[src/rtl/bin_stim_gen_pkg.sv]
// bin_stim_pkg: state encoding, LFSR feedback taps and sizing helpers shared by the stimulus sequencer.
package bin_stim_pkg;

    typedef enum logic [2:0] {
        S_IDLE = 3'd0,
        S_CLR  = 3'd1,
        S_LOAD = 3'd2,
        S_UP   = 3'd3,
        S_DOWN = 3'd4,
        S_HOLD = 3'd5,
        S_RAND = 3'd6,
        S_DONE = 3'd7
    } state_e;

    // x^8 + x^6 + x^5 + x^4 + 1 as bit positions 7, 5, 4, 3 of a left-shifting register
    localparam logic [7:0] LFSR_TAPS = 8'b1011_1000;

    function automatic int clog2(input int v);
        int r;
        r = 0;
        while ((1 << r) < v) r++;
        return r;
    endfunction

    function automatic int max3(input int a, input int b, input int c);
        int m;
        m = a > b ? a : b;
        return m > c ? m : c;
    endfunction

    function automatic logic [7:0] lfsr_next(input logic [7:0] q);
        return {q[6:0], ^(q & LFSR_TAPS)};
    endfunction

endpackage

[src/rtl/bin_stim_gen_if.sv]
// bin_stim_gen_if: control, tick and status signals between the stimulus sequencer and the counter under test.
interface bin_stim_gen_if #(
    parameter int N = 3
);
    logic         start;
    logic         max_tick;
    logic         min_tick;
    logic         syn_clr;
    logic         load;
    logic         en;
    logic         up;
    logic [N-1:0] d;
    logic         busy;
    logic         done;
    logic [7:0]   wrap_cnt;

    modport master (
        input  start, max_tick, min_tick,
        output syn_clr, load, en, up, d, busy, done, wrap_cnt
    );

    modport slave (
        output start, max_tick, min_tick,
        input  syn_clr, load, en, up, d, busy, done, wrap_cnt
    );
endinterface

[src/rtl/bin_stim_gen_lfsr8.sv]
// lfsr8: 8-bit Fibonacci LFSR that advances only while en is high; active-low synchronous reset to seed.
module lfsr8
    import bin_stim_pkg::*;
(
    input  logic       clk,
    input  logic       reset,
    input  logic       en,
    input  logic [7:0] seed,
    output logic [7:0] q
);

    always_ff @(posedge clk) begin
        if (!reset) q <= seed;
        else if (en) q <= lfsr_next(q);
    end

endmodule

[src/rtl/bin_stim_gen.sv]
// bin_stim_gen: directed-then-random stimulus sequencer for an N-bit up/down counter, counting wrap events.
module bin_stim_gen
    import bin_stim_pkg::*;
#(
    parameter int           N        = 3,
    parameter logic [N-1:0] LOAD_VAL = 3'b101,
    parameter int           HOLD     = 4,
    parameter int           RAND_LEN = 16,
    parameter logic [7:0]   SEED     = 8'hA5
) (
    input logic            clk,
    input logic            reset,
    bin_stim_gen_if.master bus
);

    localparam int SWEEP = (1 << N) + 1;
    localparam int W     = clog2(max3(SWEEP, HOLD, RAND_LEN)) + 1;

    state_e         state_q, state_d;
    logic [W-1:0]   cnt_q, cnt_d;
    logic           syn_clr_q, syn_clr_d;
    logic           load_q, load_d;
    logic           en_q, en_d;
    logic           up_q, up_d;
    logic [N-1:0]   d_q, d_d;
    logic [7:0]     wrap_q, wrap_d;
    logic [7:0]     lfsr_q, lfsr_d;
    logic           rand_clr;

    lfsr8 u_lfsr (
        .clk   (clk),
        .reset (reset),
        .en    (state_q == S_RAND),
        .seed  (SEED),
        .q     (lfsr_q)
    );

    function automatic logic [W-1:0] phase_last(input state_e s);
        return (s == S_UP || s == S_DOWN) ? W'(SWEEP - 1) :
               (s == S_HOLD)              ? W'(HOLD - 1)  :
               (s == S_RAND)              ? W'(RAND_LEN - 1) : '0;
    endfunction

    always_comb begin
        state_d = state_q;
        if (state_q == S_IDLE) state_d = bus.start ? S_CLR : S_IDLE;
        // states are numbered in sequence order; DONE+1 wraps to IDLE
        else if (cnt_q == '0) state_d = state_e'(state_q + 3'd1);
        cnt_d     = (state_d != state_q) ? phase_last(state_d) : (cnt_q == '0 ? '0 : cnt_q - 1'b1);
        // outputs are registered, so use the LFSR value that will be present next cycle
        lfsr_d    = (state_q == S_RAND) ? lfsr_next(lfsr_q) : lfsr_q;
        rand_clr  = &lfsr_d[7:5];
        syn_clr_d = state_d == S_CLR || (state_d == S_RAND && rand_clr);
        load_d    = state_d == S_LOAD || (state_d == S_RAND && lfsr_d[4] && lfsr_d[3] && !rand_clr);
        en_d      = state_d == S_UP || state_d == S_DOWN || (state_d == S_RAND && lfsr_d[2]);
        up_d      = state_d == S_UP || (state_d == S_RAND && lfsr_d[1]);
        d_d       = (state_d == S_LOAD) ? LOAD_VAL : (state_d == S_RAND) ? lfsr_d[N-1:0] : '0;
        wrap_d    = wrap_q + 8'(wrap_q != 8'hFF && en_q && (up_q ? bus.max_tick : bus.min_tick));
    end

    always_ff @(posedge clk) begin
        if (!reset) begin
            state_q   <= S_IDLE;
            cnt_q     <= '0;
            syn_clr_q <= 1'b0;
            load_q    <= 1'b0;
            en_q      <= 1'b0;
            up_q      <= 1'b0;
            d_q       <= '0;
            wrap_q    <= '0;
        end else begin
            state_q   <= state_d;
            cnt_q     <= cnt_d;
            syn_clr_q <= syn_clr_d;
            load_q    <= load_d;
            en_q      <= en_d;
            up_q      <= up_d;
            d_q       <= d_d;
            wrap_q    <= wrap_d;
        end
    end

    assign bus.syn_clr  = syn_clr_q;
    assign bus.load     = load_q;
    assign bus.en       = en_q;
    assign bus.up       = up_q;
    assign bus.d        = d_q;
    assign bus.busy     = state_q != S_IDLE;
    assign bus.done     = state_q == S_DONE;
    assign bus.wrap_cnt = wrap_q;

endmodule
[src/flat_wrapper.sv]
// flat-port wrapper written by rule: the top's interface ports become plain ports
module bin_stim_gen_flat import bin_stim_pkg::*;
#(
    parameter int           N        = 3,
    parameter logic [N-1:0] LOAD_VAL = 3'b101,
    parameter int           HOLD     = 4,
    parameter int           RAND_LEN = 16,
    parameter logic [7:0]   SEED     = 8'hA5
)
  (clk, reset, bus_start, bus_max_tick, bus_min_tick, bus_syn_clr, bus_load, bus_en, bus_up, bus_d, bus_busy, bus_done, bus_wrap_cnt);
  bin_stim_gen_if #(.N(N)) bus_i ();
  input logic clk;
  input logic reset;
  input wire logic [$bits(bus_i.start)-1:0] bus_start;
  input wire logic [$bits(bus_i.max_tick)-1:0] bus_max_tick;
  input wire logic [$bits(bus_i.min_tick)-1:0] bus_min_tick;
  output wire logic [$bits(bus_i.syn_clr)-1:0] bus_syn_clr;
  output wire logic [$bits(bus_i.load)-1:0] bus_load;
  output wire logic [$bits(bus_i.en)-1:0] bus_en;
  output wire logic [$bits(bus_i.up)-1:0] bus_up;
  output wire logic [$bits(bus_i.d)-1:0] bus_d;
  output wire logic [$bits(bus_i.busy)-1:0] bus_busy;
  output wire logic [$bits(bus_i.done)-1:0] bus_done;
  output wire logic [$bits(bus_i.wrap_cnt)-1:0] bus_wrap_cnt;
  assign bus_i.start = bus_start;
  assign bus_i.max_tick = bus_max_tick;
  assign bus_i.min_tick = bus_min_tick;
  assign bus_syn_clr = bus_i.syn_clr;
  assign bus_load = bus_i.load;
  assign bus_en = bus_i.en;
  assign bus_up = bus_i.up;
  assign bus_d = bus_i.d;
  assign bus_busy = bus_i.busy;
  assign bus_done = bus_i.done;
  assign bus_wrap_cnt = bus_i.wrap_cnt;
  bin_stim_gen #(.N(N), .LOAD_VAL(LOAD_VAL), .HOLD(HOLD), .RAND_LEN(RAND_LEN), .SEED(SEED)) u_core (.clk(clk), .reset(reset), .bus(bus_i));
endmodule
[config.mk]
export PLATFORM = asap7
export DESIGN_NAME = bin_stim_gen_flat
export DESIGN_NICKNAME = d
export VERILOG_FILES = /design/src/rtl/bin_stim_gen_pkg.sv /design/src/rtl/bin_stim_gen_if.sv /design/src/rtl/bin_stim_gen_lfsr8.sv /design/src/rtl/bin_stim_gen.sv /design/src/flat_wrapper.sv
export SDC_FILE = /design/constraint.sdc
export NUM_CORES = 1
export LEC_CHECK = 0
export BUFFER_PORTS_ARGS = -buffer_cell BUFx3_ASAP7_75t_R
export CORE_ASPECT_RATIO = 1.1
export CORE_UTILIZATION = 62
export CORNER = TC
export DETAILED_ROUTE_END_ITERATION = 10
export GPL_ROUTABILITY_DRIVEN = 0
export GPL_TIMING_DRIVEN = 0
export MAX_ROUTING_LAYER = M5
export PLACE_DENSITY_LB_ADDON = 0.1
export SLEW_MARGIN = 20
export SYNTH_ARGS = -nofsm -noshare
export SYNTH_HDL_FRONTEND = slang
export SYNTH_SLANG_ARGS = --single-unit
[constraint.sdc]
# times in ps, capacitances in fF
create_clock -name clk -period 500 [get_ports clk]
set_clock_uncertainty 20 [all_clocks]
set_input_delay 75 -clock clk [delete_from_list [all_inputs] [get_ports clk]]
set_output_delay 75 -clock clk [all_outputs]
set_load 0.5 [all_outputs]
# Word level (Yosys, flattened, before mapping)
# Index checks and enable logic that the tools add are counted.
word_totals:
  input_bits: 5
  regBits: 31
  elab_cells: 57
  out_inout_bits: 17
classes:
  bitwise_logic: 2
  mux: 12
  n_addsub: 3
  n_eq_ne: 10
  n_reduce_logical: 20
op_table:
  columns: ["op", "n"]
  rows:
  - ["$mux W5", 4]
  - ["$eq A3 B3 Y1 const B", 5]
  - ["$mux W3", 4]
  - ["$add A8 B1 Y8", 1]
  - ["$logic_and A1 B1 Y1", 8]
  - ["$mux W8", 1]
  - ["$ne A8 B8 Y1 const B", 1]
  - ["$reduce_xor A8 Y1", 1]
  - ["$eq A3 B2 Y1 const B", 2]
  - ["$logic_not A5 Y1", 1]
  - ["$logic_or A1 B1 Y1", 5]
  - ["$sub A5 B1 Y5 const B", 1]
  - ["$mux W4", 1]
  - ["$add A3 B1 Y3 const B", 1]
  - ["$eq A3 B1 Y1 const B", 1]
  - ["$logic_not A3 Y1", 1]
  - ["$ne A3 B3 Y1", 1]
  - ["$reduce_and A3 Y1", 1]
  - ["$reduce_bool A3 Y1", 1]
  - ["$reduce_or A3 Y1", 1]
  - ["$mux W1", 2]
  - ["$not A1 Y1", 2]
  - ["$logic_not A1 Y1", 1]

# Logic depth before layout (Yosys ltp)
# Gate-level depths: netlist of run 1.
depth:
  depth_word: 8
  depth_mapped: 7
  depth_no_buf: 5

# Cells and area by module
# From an unflattened synthesis of run 1, not the netlist that was laid out.
unflattened:
  hier_cells: 206
  area_unflattened_um2: 26.025
modules_own_cells:
  columns: ["module", "n_inst", "area_per_inst_um2", "cells_per_inst", "seq_area_each_um2"]
  rows:
  - ["bin_stim_gen", 1, 19.829, 158, 6.707]
  - ["lfsr8", 1, 6.196, 48, 2.333]

# Worst setup path after synthesis of run 1
# OpenSTA, ideal clock, no wires.
synth_timing:
  kind: "reg2reg"
  from: "register u_core.cnt_q[0]"
  to: "register u_core.d_q[0], in the netlist u_core.bus.d[0]"
  slack_ps: 235.0
  arrival_time_ps: 226.7
  path_buffers: 0
  path_stages_with_launch: 6
  setup_ps: 18.2
  synth_period_minus_slack_ps: 265.0
  required_time_ps: 461.8
  cell_sequence: "DFFHQNx1 > AND5x2 > AND2x4 > XNOR2x1 > AND3x1 > OA21x2"
synth_via:
  elab_chain_len: 6
  word_cells_on_any_way: 7
  classes_between: "eq/ne: 2; mux: 4; reduce/logical: 1"
synth_lines:
  columns: ["element", "line_no", "rtl"]
  rows:
  - ["start: declaration", "bin_stim_gen.sv:20", "logic [W-1:0] cnt_q, cnt_d;"]
  - ["start signal: assignment", "bin_stim_gen.sv:73", "cnt_q <= cnt_d;"]
  - ["$logic_not A5 Y1 *", "bin_stim_gen.sv:48", "else if (cnt_q == '0) state_d = state_e'(state_q + 3'd1);"]
  - ["$mux W3 *", "bin_stim_gen.sv:48", null]
  - ["$mux W3 *", "bin_stim_gen.sv:46", "if (state_q == S_IDLE) state_d = bus.start ? S_CLR : S_IDLE;"]
  - ["$eq A3 B3 Y1", "bin_stim_gen.sv:57", "d_d = (state_d == S_LOAD) ? LOAD_VAL : (state_d == S_RAND) ? lfsr_d[N-1:0] : '0;"]
  - ["$mux W3", "bin_stim_gen.sv:57", null]
  - ["$mux W3 *", "bin_stim_gen.sv:57", null]
  - ["end signal: assignment", "bin_stim_gen.sv:69", "d_q <= '0;"]
  - ["end signal: assignment", "bin_stim_gen.sv:78", "d_q <= d_d;"]
  - ["end: declaration", "bin_stim_gen.sv:25", "logic [N-1:0] d_q, d_d;"]
# Every way passes the cells marked *; elsewhere a longest branch is shown, timed or not.
# A chain may end at the register's enable or synchronous reset.

# Worst setup path in the final report of run 1
layout_timing:
  from: "register u_core.state_q[0]"
  to: "output bus_busy"
layout_via:
  elab_chain_len: 1
layout_lines:
  columns: ["element", "line_no", "rtl"]
  rows:
  - ["start: declaration", "bin_stim_gen.sv:19", "state_e state_q, state_d;"]
  - ["start signal: assignment", "bin_stim_gen.sv:72", "state_q <= state_d;"]
  - ["$reduce_bool A3 Y1", "bin_stim_gen.sv:88", "assign bus.busy = state_q != S_IDLE;"]
  - ["end: declaration", "flat_wrapper.sv:22", "output wire logic [$bits(bus_i.busy)-1:0] bus_busy;"]
# Every way passes these cells.

==> results of run 1 <==
-- where the power goes --
part | switching [mW] | total, mW | internal [mW]
combinational | 0.0669 | 0.137 | 0.0698
sequential | 0.0121 | 0.110 | 0.0977
clock | 0.0265 | 0.0494 | 0.0229
-- cells in the mapped netlist, types with 2 or more instances --
cell,instances
AO21x1,13
AND2x4,2
OA21x2,9
NOR2x1,12
AND4x1,4
OAI21x1,2
AND2x2,8
OR2x2,4
AND5x1,2
BUFx3,2
DFFHQNx1,31
NAND2x1,10
AND3x1,16
AOI21x1,4
OA211x2,6
XNOR2x1,2
XNOR2x2,4
INVx1,28
BUFx2,3
OR4x1,2
OR3x1,10
-- placed cells by master (no fill, tap or decap), drive strengths merged --
master and instances:
BUF 34, DFFHQN 31, INV 30, AND3 16, AO21 14, NOR2 13, NAND2 11, OR3 10
AND2 10, OA21 9, OA211 6, XNOR2 6, OR2 4, AOI21 4, AND4 4, AND5 3
OAI21 2, OR4 2, AO22 1, OR5 1, AO32 1, OAI22 1, AO33 1, XOR2 1
AO31 1
-- worst register-to-register path: stages, from the launching register on --
cell and delay (ps):
DFFHQNx1 72, AND5x2 58, AND2x4 29, XNOR2x1 28, AND3x1 35, OA21x2 24
-- final cells by class --
class                   count  area [sq um]
multi-input cells         121         12.58
repair buffers             20         1.750
clock inverters             1       0.07290
plain buffers               7        0.6561
inverters                  29         1.283
fillers                   197         8.806
well taps                  46         1.341
clock buffers               7        0.6853
flip-flops and latches     31         9.040
-- per-stage QoR --
step	instances	power [mW]	utilization, %	worst slack [ps]	cell area [sq um]
global placement	254	0.2474	73.59	226.5	26.65
finish	262	0.2959	75.68	172.9	27.41
floorplan	188	0.2273	-	235.0	23.56
detailed placement	254	0.2499	73.59	224.3	26.65
CTS	262	0.2966	75.68	173.8	27.41
global route	262	0.3062	75.68	164.2	27.41
-- metal layers --
layer  global-route usage (%)  vias up
M5                      3.393        0
M6                          -        0
M1                          -      681
M4                      2.911       18
M3                      17.14       88
M2                      16.21      844
M7                          -        -
-- final timing paths --
| kind | from | end | cells past startpoint |
|---|---|---|---|
| min reg2reg | u_core.u_lfsr.q[7] | u_core.u_lfsr.q[7] | 2 |
| max reg2reg | u_core.cnt_q[0] | u_core.bus.d[0] | 5 |
| max | u_core.state_q[0] | bus_busy | 4 |
| min | reset | u_core.state_q[1] | 2 |
-- state kept, by name, summed over array words and instances, names as in the netlist --
| signal | flops |
|---|---|
| u_core.bus.wrap_cnt | 8 |
| u_core.u_lfsr.q | 8 |
| u_core.cnt_q | 5 |
| u_core.bus.d | 3 |
| u_core.state_q | 3 |
| u_core.bus.en | 1 |
| u_core.bus.load | 1 |
| u_core.bus.syn_clr | 1 |
| u_core.bus.up | 1 |
-- cell families (layout without fill, tap and decap cells) --
kind of cell | Yosys count | count (layout) | share of synthesized area (%)
AND/OR/NAND/NOR | 74 | 74 | 30.07
AO/OA/AOI/OAI | 40 | 40 | 18.44
buffers and inverters | 36 | 64 | 8.230
flip-flops | 31 | 31 | 38.37
XOR/XNOR | 7 | 7 | 4.889
==> impl_results.md, run 1 <==
- CTS Buf Count: 5
- Die H: 8.465 um
- I/O pin count: 22
- Final hold vios: 0
- Post_cts resized: 0
- Post-CTS Hold Buffers: 0
- Synth area leaders: DFFHQNx1, AND3x1, INVx1
- Number of DRC markers in iteration 0: 18
- Die X: 7.877 um
- Fmax: ~3.1 GHz
- Worst-path cell chain: BUFx3, AND3x1, INVx1, BUFx3
- Synth async-reset ratio: 0%
- Setup TNS: 0 ps
- NumNets Final: 220
- CP delay by family, top: flip-flops
- WL/cell: approximately 1.5 um
- Seq cells post-synth: 31
- M4 Routed Length: just over 30 um
- Synth Net Count: about 190
- Avg Cell Area, Syn: ~0.13 sq um
- Peak supply drop: ~8 mV
- Root Buffer Master: BUFx2
- Gr usage total: a little over a tenth
- Top sig layer: M5
- Layout cell share with drive strength beyond 1: a little over a third
- Worst Path Arrival: approximately 230 ps
- Synthesized cell area: around 24 sq um
- Initial Util: between 60% and 70%
- Area of the die: between 60 and 70 sq um
- Slew headroom: between 70% and 80%
- Power Density: approximately 11000 nW/um^2
- Detailed Routing Iterations Pass 1: 5
- Core Area: approximately 36 sq um
- Post-Syn Instances: between 150 and 200
- Vias post-DR: between 1500 and 2000
- Postcts setup bufs: 0
- Leakage power: around 27 nW
- RSZ-0062 raised after global routing: no
- Most used cell, CP: BUFx3
- Clock latency on the worst-skew pair: roughly 52 ps
- Vias per inst: slightly above 6
- Worst Tran Pin Value: ~70 ps
- Routed wire length: just under 400 um
- Minimum clock period: roughly 330 ps
- Max Slew Vio Count: 0
- CP Buf/Inv Count: 3
- Status: finished, final reports clean
- M3 WL: 200 um
- Maximum number of pins on one net before global-route repair: 11
- Antenna Violating Nets Remaining: 0
- Final hold slack: 34.78 ps
- First-pass GRT wire length: slightly below 700 um
- Synth cell types: 35
- Total gr overflow: 0
- Largest area contributor in the netlist: DFFHQNx1
- Clock sink count: 31
- R2R setup slack: about 220 ps
- Critical Path Max Stage Delay: around 76 ps
- # Max-Cap Violations: 0
- CP Class: reg2out
- CP Max Fanout: 10
- Maximum clock insertion buffer count: 2
- Post-synth top area share: a little under two fifths
- Area added between synthesis and finish: 16.34%
- H-tree depth reported by CTS: 2
- WL M2: 145 um
- Seq/Total Area, Yosys: roughly two fifths
- Final period util: about two thirds
- Ant. Diodes: 0
- CTS tree: built
- Vias in the first global route: between 1500 and 2000
- Main flop type after synthesis: DFFHQNx1
- Crit end category: primary output
- Startpoint types: flop
- IO buf count: 20
- Hold Path Class: in2reg
- Max stage delay cell, worst path: DFFHQNx1
- Row count: 23
- Worst Path Required: between 400 and 500 ps
- DP HPWL: between 300 and 400 um
- Ys Warns: 1
- Final setup viols: 0
- Clock slew at reported path FFs: between 30 and 40 ps
- # DRC: 0
Note: power is estimated with default switching activity, not from simulation.
==> run 2: changes to the inputs <==
- ABC_AREA: unset -> 1
- CORE_UTILIZATION: 62 -> 58
- clock period: 500 -> 310 ps (I/O delays scaled with it)
==> impl_results.md, run 2 <==
- Worst-path cell chain: INVx1, AND3x1, BUFx6f, NAND2x1, OAI21x1, NAND2x1, NOR3x1, NAND2x1, NAND2x2 (was BUFx3, AND3x1, INVx1, BUFx3)
- Sequential share of power: 35.5% (was 37.1%)
- Clock latency on the worst-skew pair: 51 ps (was 52 ps)
- DP HPWL: 304.2 um (was 300.2 um)
- Synth area leaders: DFFHQNx1, NAND2x1, AOI21x1 (was DFFHQNx1, AND3x1, INVx1)
- Die X: 8.304 um (was 7.877 um)
- Final Util: 69.72% (was 75.68%)
- Most used cell, CP: NAND2x1 (was BUFx3)
- CTS Buf Count: 5 (unchanged)
- M4 Routed Length: 25 um (was 31 um)
- Minimum clock period: 296.3 ps
- Vias in the first global route: 1579 (was 1661)
- Total gr overflow: 0 (unchanged)
- Startpoint types: flop (unchanged)
- I/O pin count: 22 (unchanged)
- Final hold vios: 0 (unchanged)
- Max Slew Vio Count: 0 (unchanged)
- CTS tree: built (unchanged)
- Most numerous cell in the Yosys netlist: DFFHQNx1 (unchanged)
- P_int: 0.2756 mW (was 0.1904 mW)
- Crit end category: flop (was primary output)
- Synth Net Count: 205 (was 193)
- Synth cell types: 26 (was 35)
- Maximum number of pins on one net before global-route repair: 11 (unchanged)
- WL M2: 142 um (was 145 um)
- GR Layer Usage M2: 13.97% (was 16.21%)
- Sw Share: 40.88% (was 35.66%)
- Routed wire length: 365 um (was 390 um)
- Number of DRC markers in iteration 0: 14 (was 18)
- Row count: 25 (was 23)
- Ant. Diodes: 0 (unchanged)
- NumNets Final: 234 (was 220)
- Largest area contributor in the netlist: DFFHQNx1 (unchanged)
- Fmax: 3.375 GHz
- Detailed Routing Iterations Pass 1: 2 (was 5)
- Layout cell share with drive strength beyond 1: 33.91% (was 35.65%)
- Combinational Power Share: 47.8% (was 46.2%)
- Post-Syn Instances: 200 (was 188)
- WL/cell: 1.304 um (was 1.489 um)
- RSZ-0062 raised after global routing: no (unchanged)
- Slew headroom: 78.18% (was 78.55%)
- Maximum clock insertion buffer count: 2 (unchanged)
- Main flop type after synthesis: DFFHQNx1 (unchanged)
- Antenna Violating Nets Remaining: 0 (unchanged)
- Area of the die: 74.19 sq um (was 66.68 sq um)
- Seq cells post-synth: 31 (unchanged)
- Leakage power: 27.43 nW (was 26.54 nW)
- Most frequent cells in the layout: DFFHQNx1, INVx1, NAND2x1 (was DFFHQNx1, INVx1, BUFx3)
- Seq/Total Area, Yosys: 35.65% (was 38.37%)
- CP delay by family, top: simple AND/OR/NAND/NOR gates (was flip-flops)
- # DRC: 0 (unchanged)
- Synth cell count leaders: DFFHQNx1, INVx1, NAND2x1 (was DFFHQNx1, INVx1, AND3x1)
- # Max-Cap Violations: 0 (unchanged)
- Most common cell after layout, fill and taps aside: DFFHQNx1 (unchanged)
- Worst Tran Pin Value: 69.83 ps (was 68.65 ps)
- Avg Cell Area, Syn: 0.1268 sq um (was 0.1253 sq um)
- Die H: 8.934 um (was 8.465 um)
- H-tree depth reported by CTS: 2 (unchanged)
- CP Max Fanout: 10 (unchanged)
- Fill cell instance count of the final layout: 230 (was 197)
- Status: finished, final reports clean (unchanged)
- Post_cts resized: 0 (unchanged)
- CP Buf/Inv Count: 2 (was 3)
- Final setup viols: 0 (unchanged)
- Peak supply drop: 3.536 mV (was 7.829 mV)
- Synth async-reset ratio: 0% (unchanged)
- Worst Path Arrival: 318 ps (was 232 ps)
- Area added between synthesis and finish: 16.27% (was 16.34%)
- Final period util: 95.59%
- M3 GRT Util: 14.59% (was 17.14%)
- Initial Util: 59.97% (was 65.06%)
- M4 usage: 2.716% (was 2.911%)
- Core Area: 42.28 sq um (was 36.22 sq um)
- Clock sink count: 31 (unchanged)
- Root Buffer Master: BUFx2 (unchanged)
- IO buf count: 21 (was 20)
- Clock power frac: 16.8% (was 16.7%)
- Critical Path Max Stage Delay: 73 ps (was 76 ps)
- Worst Path Required: 332 ps (was 405 ps)
- Gr usage total: 8.994% (was 10.63%)
- M3 WL: 187 um (was 200 um)
- CP Class: reg2reg (was reg2out)
- Vias per inst: 5.479 (was 6.225)
- Setup TNS: 0 ps (unchanged)
- Power Density: 15810 nW/um^2 (was 10800 nW/um^2)
- Vias post-DR: 1534 (was 1631)
- GRT Max-Usage Layer: M3 (unchanged)
- Synthesized cell area: 25.36 sq um (was 23.56 sq um)
- Hold Path Class: in2reg (unchanged)
- Max stage delay cell, worst path: DFFHQNx1 (unchanged)
- Clock slew at reported path FFs: 30 ps (was 31 ps)
- P_sw: 0.1906 mW (was 0.1055 mW)
- Post-synth top area share: 35.65% (was 38.37%)
- Ys Warns: 1 (unchanged)
- First-pass GRT wire length: 646 um (was 681 um)
run 2: cell count changes after synthesis, sizes merged, moves of 6 or more:
| cell | change |
|---|---|
| OR3 | -9 |
| INV | +6 |
| AND3 | -9 |
| OAI21 | +12 |
| NAND2 | +20 |
| NOR2 | +8 |
| AOI21 | +13 |
| AO21 | -9 |
run 2: kinds of logic (layout without fill, tap and decap cells):
group / count (synthesis) / in the layout / share of synthesized area, %
xor gates and xnor gates: 5 / 5 / 3.163
DFF: 31 / 31 / 35.65
and+or+nand+nor: 79 / 79 / 32.49
AOI/OAI and AO/OA: 46 / 46 / 20.59
buffers and inverters: 39 / 69 / 8.108
run 2: power groups by stage:
stage | Clock (mW) | Combinational [mW] | Sequential [mW]
5_1_grt | 0.0831 | 0.235 | 0.166
4_1_cts | 0.0798 | 0.225 | 0.165
3_5_place_dp | 0 | 0.224 | 0.171
6_report | 0.0781 | 0.223 | 0.165
2_1_floorplan | 0 | 0.190 | 0.170
3_3_place_gp | 0 | 0.220 | 0.171
run 2: final cells by class:
| type | count | area [sq um] | share of cell area, % |
|---|---|---|---|
| buffer | 4 | 0.4374 | 1.484 |
| clock buffer | 7 | 0.6853 | 2.324 |
| clock inverter | 1 | 0.07290 | 0.2473 |
| inverter | 35 | 1.618 | 5.490 |
| multi-input combinational | 130 | 14.26 | 48.37 |
| sequential | 31 | 9.040 | 30.66 |
| tap | 50 | 1.458 | 4.946 |
| timing repair buffer | 22 | 1.910 | 6.479 |
run 2: path summary, 6_finish.rpt:
kind	start	end	slack, ps	depth (start not counted)
setup / recovery	u_core.state_q[2]	u_core.bus.syn_clr	14	9
hold reg to reg	u_core.bus.wrap_cnt[7]	u_core.bus.wrap_cnt[7]	33	1
setup reg to reg	u_core.state_q[2]	u_core.bus.syn_clr	14	9
hold / removal	reset	u_core.state_q[1]	12	3
run 2: layer usage:
| metal | part of all wire, % | vias up |
|---|---|---|
| M1 | - | 682 |
| M5 | 2.5 | 0 |
| M2 | 39 | 790 |
| M4 | 6.8 | 13 |
| M6 | 0 | 0 |
| M7 | 0 | - |
| M3 | 51 | 49 |
run 2: what timing repair did:
| item | CTS | global route |
|---|---|---|
| hold buffers | 1 | 0 |
| setup buffers | 0 | 0 |
| hold endpoints to repair | 1 | 0 |
| setup endpoints to repair | 0 | 0 |
run 2: stage by stage:
step,worst slack [ps],hold slack (ps),cells,instance area (sq um),total power [mW]
after floorplan,28.63,32.02,200,25.35,0.3597
after global placement,13.50,33.33,271,28.65,0.3910
after detailed placement,9.478,33.76,271,28.65,0.3949
after CTS,11.97,11.04,280,29.48,0.4699
after global routing,1.871,9.637,280,29.48,0.4841
final,13.67,12.44,280,29.48,0.4662
run 2: worst register-to-register path, delay by kind of cell, from the launching register on:
kind	cells	stage delay (ps)
DFF	1	73
and+or+nand+nor	6	121
AOI/OAI and AO/OA	1	11
buffers and inverters	2	64
==> run 3: changes to the inputs <==
- GPL_TIMING_DRIVEN: 0 -> 1
==> impl_results.md, run 3 (synthesized netlist as in run 2, its figures left out) <==
- R2R setup slack: 19 ps (was 14 ps)
- Root Buffer Master: BUFx2 (unchanged)
- Layout cell share with drive strength beyond 1: 34.20% (was 33.91%)
- Final setup viols: 0 (unchanged)
- Initial Util: 59.97% (unchanged)
- Fill cell instance count of the final layout: 234 (was 230)
- Clock latency on the worst-skew pair: 50 ps (was 51 ps)
- Final Util: 69.90% (was 69.72%)
- Die H: 8.934 um (unchanged)
- Max Slew Vio Count: 0 (unchanged)
- Worst Path Required: 337 ps (was 332 ps)
- Worst Path Arrival: 318 ps (about the same)
- Most frequent cells in the layout: DFFHQNx1, INVx1, BUFx3 (was DFFHQNx1, INVx1, NAND2x1)
- Maximum number of pins on one net before global-route repair: 14 (was 11)
- Vias post-DR: 1557 (was 1534)
- Hold_sp: reset (unchanged)
- Vias per inst: 5.541 (was 5.479)
- Detailed Routing Iterations Pass 1: 3 (was 2)
- Final hold vios: 0 (unchanged)
- Fmax: 3.436 GHz (was 3.375 GHz)
- Antenna Violating Nets Remaining: 0 (unchanged)
- Worst Tran Pin Value: 70.92 ps (was 69.83 ps)
- Most used cell, CP: OAI21x1 (was NAND2x1)
- Die X: 8.304 um (unchanged)
- Setup TNS: 0 ps (unchanged)
- Final period util: 93.89% (was 95.59%)
- WL/cell: 1.327 um (was 1.304 um)
- CP Max Fanout: 6 (was 10)
- Max stage delay cell, worst path: DFFHQNx1 (unchanged)
- M3 WL: 192 um (was 187 um)
- Hold depth: 3 (unchanged)
- CP Buf/Inv Count: 3 (was 2)
- R2R Path End: u_core.bus.en (was u_core.bus.syn_clr)
- Post-CTS Hold Buffers: 1 (unchanged)
- Top sig layer: M5 (unchanged)
- Clock sink count: 31 (unchanged)
- Row count: 25 (unchanged)
- Number of DRC markers in iteration 0: 13 (was 14)
- Hold Path End: u_core.u_lfsr.q[5] (was u_core.state_q[1])
- Minimum clock period: 291.1 ps (was 296.3 ps)
- Startpoint types: flop (unchanged)
- Area added between synthesis and finish: 16.56% (was 16.27%)
- CTS Buf Count: 5 (unchanged)
- Vias in the first global route: 1650 (was 1579)
- Worst-path cell chain: INVx1, BUFx3, XOR2x2, NAND2x2, OAI21x1, INVx2, OAI21x1, NAND2x1, AOI21x1 (was INVx1, AND3x1, BUFx6f, NAND2x1, OAI21x1, NAND2x1, NOR3x1, NAND2x1, NAND2x2)
- Total gr overflow: 0 (unchanged)
- Routed wire length: 373 um (was 365 um)
- CP delay by family, top: flip-flops (was simple AND/OR/NAND/NOR gates)
- Critical Path Max Stage Delay: 73 ps (about the same)
- Core Area: 42.28 sq um (unchanged)
- Pre-CTS setup slack: 18.01 ps (was 9.478 ps)
- Worst Slack Setup Final: 18.94 ps (was 13.67 ps)
- NumNets Final: 236 (was 234)
- # DRC: 0 (unchanged)
- WL M2: 146 um (was 142 um)
- Post_cts resized: 0 (unchanged)
- Leakage power: 27.67 nW (was 27.43 nW)
- Ant. Diodes: 0 (unchanged)
- Pwr Total: 0.4632 mW (was 0.4662 mW)
- M4 Routed Length: 25 um (unchanged)
- # Max-Cap Violations: 0 (unchanged)
- Clock slew at reported path FFs: 28 ps (was 30 ps)
- Gr usage total: 8.870% (was 8.994%)
- Crit end category: flop (unchanged)
- DP HPWL: 306.5 um (was 304.2 um)
- Postcts setup bufs: 0 (unchanged)
- CP Class: reg2reg (unchanged)
- Hold Path Class: in2reg (unchanged)
- RSZ-0062 raised after global routing: no (unchanged)
- Most common cell after layout, fill and taps aside: DFFHQNx1 (unchanged)
- Peak supply drop: 2.992 mV (was 3.536 mV)
- I/O pin count: 22 (unchanged)
- Status: finished, final reports clean (unchanged)
- Slew headroom: 77.84% (was 78.18%)
- CTS tree: built (unchanged)
- H-tree depth reported by CTS: 2 (unchanged)
- First-pass GRT wire length: 641 um (was 646 um)
- Area of the die: 74.19 sq um (unchanged)
- Worst Reg-to-Reg Cells: 9 (unchanged)
- Maximum clock insertion buffer count: 2 (unchanged)
- Worst r2r src: u_core.state_q[2] (unchanged)
- Power Density: 15670 nW/um^2 (was 15810 nW/um^2)
- IO buf count: 21 (unchanged)
==> run 3: changes by cell type in the layout (fill, tap and decap cells not counted), sizes merged <==
cell	previous run	this run
BUF	33	35
INV	36	35
==> run 3: worst max-delay path by stage <==
| stage | start | to | slack (ps) | cells past startpoint |
|---|---|---|---|---|
| floorplan | u_core.cnt_q[0] | u_core.bus.syn_clr | 29 | 9 |
| global placement | u_core.cnt_q[0] | u_core.cnt_q[3] | 23 | 9 |
| detailed placement | u_core.cnt_q[0] | u_core.cnt_q[3] | 18 | 9 |
| CTS | u_core.cnt_q[0] | u_core.bus.syn_clr | 18 | 9 |
| global route | u_core.cnt_q[0] | u_core.cnt_q[3] | 7 | 9 |
| finish | u_core.state_q[2] | u_core.bus.en | 19 | 9 |
==> run 3: through the flow <==
step	cells	hold slack, ps	cell area (sq um)
6_report	281	14.19	29.55
5_1_grt	281	13.30	29.55
4_1_cts	281	12.86	29.55
3_5_place_dp	273	34.69	28.80
3_3_place_gp	273	33.82	28.80
2_1_floorplan	200	32.02	25.35
==> run 3: worst register-to-register path, stage delays in order (launching register included) <==
cell      delay (ps)
DFFHQNx1          73
INVx1             21
BUFx3             24
XOR2x2            30
NAND2x2           16
OAI21x1           32
INVx2             24
OAI21x1           15
NAND2x1           22
AOI21x1           12
==> run 3: report_power, final <==
part           switching (mW)  internal [mW]  total [mW]
combinational           0.136         0.0861       0.222
sequential             0.0136          0.153       0.166
clock                  0.0389         0.0357      0.0747
total                   0.189          0.275       0.463
==> run 3: routing by layer <==
metal	vias up	global-route usage, %
M7	-	-
M6	0	-
M5	0	2.143
M4	12	2.830
M3	55	14.64
M2	804	13.37
M1	686	-
==> run 3: layout make-up <==
type | instances | area (sq um) | area share, %
multi-input combinational | 130 | 14.26 | 48.25
sequential | 31 | 9.040 | 30.59
timing repair buffer | 28 | 2.493 | 8.436
inverter | 35 | 1.618 | 5.476
tap | 50 | 1.458 | 4.933
clock buffer | 7 | 0.6853 | 2.319
